<file path="src/rtl/seg7_frame_decoder.sv">
// Seven-segment scan decoder: debounces each digit strobe, decodes it and assembles 4-digit frames.
// Optional error counter enabled by defining SEG7_FRAME_DECODER_ERRCNT_EN.
//
// state       | meaning
// WAIT_STABLE | counting stable cycles of registered seg_in/dig_sel
// CAPTURED    | current strobe already written to its slot; waiting for inputs to change
module seg7_frame_decoder #(
   parameter int unsigned STABLE_CYC = 4
) (
   input  logic        clk,
   input  logic        rst_n,
   input  logic [6:0]  seg_in,
   input  logic [3:0]  dig_sel,
   input  logic        frame_ready,
   output logic        frame_valid,
   output logic [15:0] frame_data,
   output logic [3:0]  frame_err,
   output logic [3:0]  frame_blank,
   output logic [7:0]  err_count
);

   typedef enum logic {
      WAIT_STABLE = 1'b0,
      CAPTURED    = 1'b1
   } state_t;

   localparam logic [7:0] CNT_MAX = 8'(STABLE_CYC - 1);
   localparam logic [7:0] CNT_CAP = 8'(STABLE_CYC - 2);

   state_t      state_q, state_d;
   logic [6:0]  seg_r_q, seg_p_q;
   logic [3:0]  dig_r_q, dig_p_q;
   logic [7:0]  cnt_q, cnt_d;
   logic [3:0]  captured_q, captured_d;
   logic [15:0] slot_nib_q, slot_nib_d;
   logic [3:0]  slot_err_q, slot_err_d;
   logic [3:0]  slot_blank_q, slot_blank_d;
   logic        frame_valid_q, frame_valid_d;
   logic [15:0] frame_data_q, frame_data_d;
   logic [3:0]  frame_err_q, frame_err_d;
   logic [3:0]  frame_blank_q, frame_blank_d;

   logic [3:0]  dec_nib;
   logic        dec_err;
   logic        dec_blank;
   logic        dig_valid;
   logic [1:0]  dig_idx;
   logic        changed;
   logic        capture;
   logic        load;

   always_comb begin
      dec_nib   = 4'h0;
      dec_err   = 1'b0;
      dec_blank = 1'b0;
      case (seg_r_q)
         7'b1000000: dec_nib = 4'h0;
         7'b1111001: dec_nib = 4'h1;
         7'b0100100: dec_nib = 4'h2;
         7'b0110000: dec_nib = 4'h3;
         7'b0011001: dec_nib = 4'h4;
         7'b0010010: dec_nib = 4'h5;
         7'b0000010: dec_nib = 4'h6;
         7'b1111000: dec_nib = 4'h7;
         7'b0000000: dec_nib = 4'h8;
         7'b0010000: dec_nib = 4'h9;
         7'b0001000: dec_nib = 4'hA;
         7'b0000011: dec_nib = 4'hB;
         7'b1000110: dec_nib = 4'hC;
         7'b0100001: dec_nib = 4'hD;
         7'b0000110: dec_nib = 4'hE;
         7'b0001110: dec_nib = 4'hF;
         7'b1111111: dec_blank = 1'b1;
         default:    dec_err = 1'b1;
      endcase
   end

   always_comb begin
      dig_valid = 1'b1;
      dig_idx   = 2'd0;
      case (dig_r_q)
         4'b1110: dig_idx = 2'd0;
         4'b1101: dig_idx = 2'd1;
         4'b1011: dig_idx = 2'd2;
         4'b0111: dig_idx = 2'd3;
         default: dig_valid = 1'b0;
      endcase
   end

   assign changed = (seg_r_q != seg_p_q) || (dig_r_q != dig_p_q);

   // Capture fires on the edge where the counter would reach STABLE_CYC-1,
   // i.e. after STABLE_CYC consecutive identical registered samples.
   always_comb begin
      state_d = state_q;
      cnt_d   = cnt_q;
      capture = 1'b0;
      case (state_q)
         WAIT_STABLE: begin
            if (changed) begin
               cnt_d = 8'd0;
            end else begin
               if (cnt_q < CNT_MAX) cnt_d = cnt_q + 8'd1;
               if (dig_valid && (cnt_q == CNT_CAP)) begin
                  capture = 1'b1;
                  state_d = CAPTURED;
               end
            end
         end
         CAPTURED: begin
            if (changed) begin
               state_d = WAIT_STABLE;
               cnt_d   = 8'd0;
            end
         end
         default: begin
            state_d = WAIT_STABLE;
            cnt_d   = 8'd0;
         end
      endcase
   end

   assign load = (captured_q == 4'hF) && (!frame_valid_q || frame_ready);

   always_comb begin
      captured_d    = load ? 4'h0 : captured_q;
      slot_nib_d    = slot_nib_q;
      slot_err_d    = slot_err_q;
      slot_blank_d  = slot_blank_q;
      frame_valid_d = frame_valid_q;
      frame_data_d  = frame_data_q;
      frame_err_d   = frame_err_q;
      frame_blank_d = frame_blank_q;
      if (capture) begin
         captured_d[dig_idx]          = 1'b1;
         slot_nib_d[{dig_idx, 2'b00} +: 4] = dec_nib;
         slot_err_d[dig_idx]          = dec_err;
         slot_blank_d[dig_idx]        = dec_blank;
      end
      if (load) begin
         frame_valid_d = 1'b1;
         frame_data_d  = slot_nib_q;
         frame_err_d   = slot_err_q;
         frame_blank_d = slot_blank_q;
      end else if (frame_valid_q && frame_ready) begin
         frame_valid_d = 1'b0;
      end
   end

   always_ff @(posedge clk or negedge rst_n) begin
      if (!rst_n) begin
         state_q       <= WAIT_STABLE;
         seg_r_q       <= 7'h7F;
         dig_r_q       <= 4'hF;
         seg_p_q       <= 7'h7F;
         dig_p_q       <= 4'hF;
         cnt_q         <= 8'd0;
         captured_q    <= 4'h0;
         slot_nib_q    <= 16'h0000;
         slot_err_q    <= 4'h0;
         slot_blank_q  <= 4'h0;
         frame_valid_q <= 1'b0;
         frame_data_q  <= 16'h0000;
         frame_err_q   <= 4'h0;
         frame_blank_q <= 4'h0;
      end else begin
         state_q       <= state_d;
         seg_r_q       <= seg_in;
         dig_r_q       <= dig_sel;
         seg_p_q       <= seg_r_q;
         dig_p_q       <= dig_r_q;
         cnt_q         <= cnt_d;
         captured_q    <= captured_d;
         slot_nib_q    <= slot_nib_d;
         slot_err_q    <= slot_err_d;
         slot_blank_q  <= slot_blank_d;
         frame_valid_q <= frame_valid_d;
         frame_data_q  <= frame_data_d;
         frame_err_q   <= frame_err_d;
         frame_blank_q <= frame_blank_d;
      end
   end

`ifdef SEG7_FRAME_DECODER_ERRCNT_EN
   logic [7:0] err_cnt_q, err_cnt_d;

   always_comb begin
      err_cnt_d = err_cnt_q;
      if (capture && dec_err && (err_cnt_q != 8'hFF)) err_cnt_d = err_cnt_q + 8'd1;
   end

   always_ff @(posedge clk or negedge rst_n) begin
      if (!rst_n) err_cnt_q <= 8'd0;
      else        err_cnt_q <= err_cnt_d;
   end

   assign err_count = err_cnt_q;
`else
   assign err_count = 8'h00;
`endif

   assign frame_valid = frame_valid_q;
   assign frame_data  = frame_data_q;
   assign frame_err   = frame_err_q;
   assign frame_blank = frame_blank_q;

endmodule

</file>
<file path="config.mk">
export PLATFORM = ihp-sg13g2
export DESIGN_NAME = seg7_frame_decoder
export DESIGN_NICKNAME = d
export VERILOG_FILES = /design/src/rtl/seg7_frame_decoder.sv
export SDC_FILE = /design/constraint.sdc
export NUM_CORES = 1
export LEC_CHECK = 0
export ABC_AREA = 1
export BUFFER_PORTS_ARGS = -buffer_cell sg13g2_buf_2
export CAP_MARGIN = 20
export CELL_PAD_IN_SITES_DETAIL_PLACEMENT = 1
export CELL_PAD_IN_SITES_GLOBAL_PLACEMENT = 1
export CORE_ASPECT_RATIO = 1.4
export CORE_MARGIN = 22
export CORE_UTILIZATION = 42
export DETAILED_ROUTE_END_ITERATION = 12
export PLACE_DENSITY = 0.88
export SYNTH_ARGS = -nofsm -noshare
export SYNTH_HDL_FRONTEND = slang
export SYNTH_SLANG_ARGS = --single-unit
export TNS_END_PERCENT = 100
</file>
<file path="constraint.sdc">
create_clock -name clk -period 1.1 [get_ports clk]
set_clock_uncertainty 0.15 [all_clocks]
set_input_delay 0.22 -clock clk [delete_from_list [all_inputs] [get_ports clk]]
set_output_delay 0.22 -clock clk [all_outputs]
set_load 0.01 [all_outputs]
</file>
* After elaboration in Yosys (flattened, before gate mapping)
Cells that the tools add are included.
Storage, ports and cells: flip-flop bits (word level) 84, input port bits 14, output and inout port bits 33, logic and storage cells 84
Cells by class: add/subtract/negate cells 2, order comparisons 3, equality and inequality tests 26, shift operators 2, muxes and demuxes 23, bitwise logic cells 2, reductions and logical operators 12
Operator list (number):
- $pmux W4 S15 | 1
- $eq A7 B7 Y1 const B | 5
- $mux W8 | 3
- $eq A7 B5 Y1 const B | 3
- $eq A7 B6 Y1 const B | 3
- $reduce_or A17 Y1 | 1
- $bwmux W16 | 1
- $eq A4 B4 Y1 const B | 4
- $pmux W8 S2 | 1
- $shift A4 B6 Y16 const A | 1
- $shiftx A4 B6 Y16 | 1
- $eq A7 B2 Y1 const B | 2
- $eq A7 B4 Y1 const B | 2
- $mux W1 | 10
- $add A8 B1 Y8 const B | 1
- $bwmux W4 | 2
- $eq A8 B2 Y1 const B | 1
- $lt A8 B2 Y1 const B | 1
- $mux W4 | 2
- $eq A7 B3 Y1 const B | 1
- $logic_not A7 Y1 | 1
- $ne A7 B7 Y1 | 1
- $neg A4 Y6 | 1
- $pmux W2 S3 | 1
- 16 further kinds | 20

* Logic depth before layout (Yosys ltp)
depth after elaboration 8, gate-level depth with buffers 10, mapped depth without buffers 10

* Worst setup path after synthesis
No wires, ideal clock.
path kind flip-flop to flip-flop, start register seg_r_q[5], end register slot_err_q[2], setup time 0.117 ns, data arrival time 0.962 ns, required time 0.833 ns, slack -0.128 ns, stages on the path, launching flop included 9, path buffers 1, clock period less this slack 1.228 ns, cells stage by stage dfrbpq_1 > xnor2_1 > nand3_1 > nor3_2 > nand3_1 > buf_4 > inv_4 > nand2_1 > nand2_1
On the way: cells in the longest elaborated chain, start to end 4, elaborated cells between the ends (all ways) 24, classes of those cells 17 x eq/ne; 4 x mux; 3 x reduce/logical
RTL lines:
- start: declaration | line 31 | logic [6:0] seg_r_q, seg_p_q;
- start signal: assignment | line 168 | seg_r_q <= seg_in;
- $eq A7 B7 Y1, or another cell as far along | line 56 | case (seg_r_q)
- $reduce_or A17 Y1 (no line) or $logic_or A1 B1 Y1 (tied branches)
- $mux W1, on equally long branches | line 56, 100
- $bwmux W4 or $mux W1 (tied branches) | line 137, 98
- end signal: assignment | line 175 | slot_err_q <= slot_err_d;
- end: declaration | line 36 | logic [3:0] slot_err_q, slot_err_d;
Parallel ways exist; a longest one is shown, timed or not. A chain may end at the register's enable or synchronous reset.

* Final worst setup path
start register dig_r_q[3], end register slot_nib_q[9]
On the way: cells in the longest elaborated chain, start to end 7, elaborated cells between the ends (all ways) 17, classes of those cells 1 x add/sub; 5 x eq/ne; 2 x shift; 6 x mux; 3 x reduce/logical
RTL lines:
- start: declaration | line 32 | logic [3:0] dig_r_q, dig_p_q;
- start signal: assignment | line 169 | dig_r_q <= dig_sel;
- branches (longest 7 deep; another with $neg A4 Y6)
- end signal: assignment | line 174 | slot_nib_q <= slot_nib_d;
- end: declaration | line 35 | logic [15:0] slot_nib_q, slot_nib_d;
Parallel ways; which one is timed is not known.

==> impl_summary.md <==
Final layout
After routing the design area is around 9700 sq um. Of the cells placed in the final design, the portion with a size suffix greater than 1 is around two fifths. The final net count is 545. Relative to the synthesized area, the layout overhead comes to 47.1%. The top cell types in the final layout, fill and taps aside, are buf_1, dfrbpq_1, nand2_2, buf_2, inv_1.

The most common cell after layout, fill and taps aside is buf_1. The number of antenna diodes in the final layout is 0. At the end of the flow the core is filled with cells to between 60 and 70%.

Power
The clock network accounts for between 40% and 50% of the total power. The leakage power summed over all cells is 397 nW. The completed layout was analyzed and its total power is 7.80 mW. In this run the power spent charging and discharging nets is 1.26 mW. The internal power summed over all cells is 6.53 mW.

VDD sags by at most 12.4 mV. Power spread over the standard cell area amounts to 805 nW/um^2. The switching share of power is 16.2%.

In this run, flip-flops and latches consume 53.6% of the power. The part of the power in combinational logic is 3.8%.

Setup path
On the critical path the largest part of the delay comes from simple AND/OR/NAND/NOR gates. The arrival time at the worst endpoint is 1.57 ns. The startpoint type of the worst setup path is a flip-flop. The path type of the worst setup path is reg -> reg.

The worst setup path startpoint is dig_r_q[3]$_DFF_PN1_. The kind of end point of the critical path is a flip-flop. Data on the critical path is required at its endpoint by 1.12 ns. The slowest cell on the critical path is dfrbpq_2.

The critical path goes through buf_1, nor4_2, nor3_2, nor2b_2, buf_1, nand3_1, buf_8, buf_1, nand2_2, nand2_1. The startpoint of the most critical register-to-register path is dig_r_q[3]$_DFF_PN1_. For this run, the slowest stage of the critical path takes 0.21 ns. The critical path buffer and inverter count is 4. In this run the worst path has a maximum fanout of 8. Among the stages of the critical path, the cell type that occurs most often is buf_1.

Logic synthesis
The cell count after synthesis is 360. For this run, the number of Yosys warnings is 1. The netlist area before placement is 6580 sq um. Synthesis inferred between 80 and 90 register bits. Summed over its instances, the top area cell type makes up about 62% of the synthesized netlist area. After synthesis, the mean cell area works out to 18.3 sq um. The fraction of the yosys area taken by sequential cells is 62.5%. Sorting the synthesized cells by area gives the leading types as dfrbpq_1, nand2_1, mux2_1, nor2_1, inv_1. The number of library cell types mapped by synthesis is 29. The biggest area consumer among synthesized cells is dfrbpq_1.

Global routing
Global routing used about 7.7% of the available tracks. The number of global-route vias before repair is 3,203. The first global-routing pass estimated about 24 mm of wire. The maximum number of pins on one net before global-route repair is 17. The number of antenna violations at the first check in global routing came to 0. After global routing the overflow that remains totals 0.

Drt
The detailed-routed wire length on Metal4 is ~2.0 mm. The DRC violation count after routing is 0. For this block, wires on Metal2 add up to 10.6 mm. For this block, the routed nets add up to 18.7 mm of wire. Once detail routing completed, the nets flagged for antenna violations numbered 0. The via density per instance is just over 6. The initial DRC count is about 270. The detailed-route via count is 3,314. The number of detailed-routing iterations run before antenna repair is 4. The routed length on Metal3 is 6.05 mm. Dividing the detail-routed wire length by the instance count gives 34.3 microns.

STA
The worst hold slack after final layout is 0.0555 ns. After layout, the worst setup slack is -0.442 ns. The total count of max-transition violations in the final report came to 0. The minimum clock period is 1.54 ns. The max-slew headroom at the worst pin is 90.6%. The actual slew at the worst max-slew pin is 0.236 ns. In the finished design, the share of the clock period the worst path needs comes to 140%. The number of max-fanout violations in the final report is 1. Based on the critical path, the design can be clocked at up to 649 MHz.

Setup repair after global routing could not meet its margin everywhere. Setup violations remaining at the end of the flow were counted as just under 60. The final number of hold-violating endpoints is 0.

Floorplanning
The vertical extent of the die is 192 microns. In this run the count of I/O pins placed on the die edge is 47. The core region is 15,600 sq um. The die covers between 20,000 and 30,000 sq um. In this run the horizontal extent of the chip is 150 microns. In this run the core area contains 39 standard-cell rows.

The initial core utilization is 42.3%. Across the placement rows, the number of tap cells is 0.

Status
The flow ran to the end, but the final reports show violations. The checks that failed: fanout limit, setup timing.

Placed design
The congestion estimate from routability-driven global placement came to 0.507. Timing analysis after detailed placement gives a worst setup slack of -0.294 ns. The number of buffers added on ports is 38. Summed over all nets, the half-perimeter wirelength after detailed placement is 9.70 mm. After detailed placement, the total cell area comes to 7680 sq um.

Clock network
In this run the deepest clock path goes through 2 buffers. CTS placed an instance of buf_8 at the clock tree root. The clock tree from TritonCTS is built. The total CTS buffers is 17. The clock drives 84 sinks. The count of H-tree levels built during CTS is 4. The clock insertion delay at the later pin of the skew report is 0.31 ns. The clock transition at the register clock pins on the worst setup and hold paths after CTS is around 0.03 ns.

Hold path
The worst min-delay path class is in -> async.

Run
Across the run, the number of max-cap violations was 0.
## Yosys cell counts
master     n
nor3_1     4
and3_1     1
nand3_1   15
buf_1      9
nand2_2    1
nor2b_1    3
nor2_1    32
nand4_1    2
xnor2_1    5
nand2b_1   8
nor3_2     1
inv_1     35
nand2_1   97
o21ai_1    8
mux2_1    24
nand3b_1   2
a21oi_1    4
buf_4      2
inv_2      1
nor4_2     1
nor4_1     3
nor2_2     2
xor2_1     7
dfrbpq_1  84
inv_4      2
and2_1     1
tielo      1
nor2b_2    1
buf_2      4
## per-stage QoR
step,instances,TNS [ns]
after floorplan,367,-2.44
after global placement,464,-5.93
after detailed placement,464,-9.52
after CTS,528,-7.80
after global routing,544,-16.64
final,544,-12.83
## area by class of cell
| cell class | count | area (sq um) |
|---|---|---|
| Multi-Input combinational cell | 222 | 2510 |
| Sequential cell | 84 | 4140 |
| Inverter | 38 | 258 |
| Clock inverter | 12 | 65.3 |
| Timing Repair Buffer | 160 | 1880 |
| Tie cell | 8 | 58.1 |
| Clock buffer | 20 | 771 |
| Fill cell | 929 | 5880 |
## power by group through the flow
stage	Sequential (mW)	Clock, mW	Combinational, mW
floorplan	4.21	0	0.0733
global placement	4.20	0	0.198
detailed placement	4.21	0	0.205
CTS	4.18	3.28	0.258
global route	4.18	3.47	0.319
finish	4.18	3.32	0.296
## path summary, 6_finish.rpt
kind / end / slack [ns] / cells past startpoint
max: slot_nib_q[9]$_DFFE_PN0P_ / -0.44 / 10
min: captured_q[1]$_DFF_PN0_ / 0.06 / 1
max reg2reg: slot_nib_q[9]$_DFFE_PN0P_ / -0.44 / 10
min reg2reg: seg_p_q[0]$_DFF_PN1_ / 0.07 / 0
max in group asynchronous: seg_r_q[2]$_DFF_PN1_ / 0.40 / 3
min in group clk: seg_p_q[0]$_DFF_PN1_ / 0.07 / 0
## state kept, by name, summed over array words and instances (netlist names), 7 cells and up
register    count
seg_r_q         7
slot_nib_q     16
seg_p_q         7
frame_data     16
cnt_q           8
## routing by layer
metal / GRT usage (%) / vias up / share of wire [%]
Metal2: 23.5 / 1589 / 57
Metal5: 0 / - / 0
Metal1: - / 1549 / -
Metal4: 0.683 / 0 / 11
Metal3: 8.68 / 176 / 32
## logic make-up after synthesis
family	share of synthesized area, %
AND/OR/NAND/NOR	21.2
flip-flops	62.5
buffers and inverters	5.32
multiplexers	6.61
AO/OA/AOI/OAI	1.65
XOR/XNOR	2.65
other	0.110
## what timing repair did
item                                    CTS  global route
endpoints found under the setup margin   55            60
resized for setup                        62            74
pin swaps                                16            30
hold buffers                             11             0
endpoints found under the hold margin    11             0
setup buffers                            24            44
## worst reg2reg max path: cells and delay by family, from the launching register on
family        cells  stage delay, ns
buf+inv           4            0.45
simple gates      6            0.61
flops             1            0.21
(Power assumes the default switching activity.)
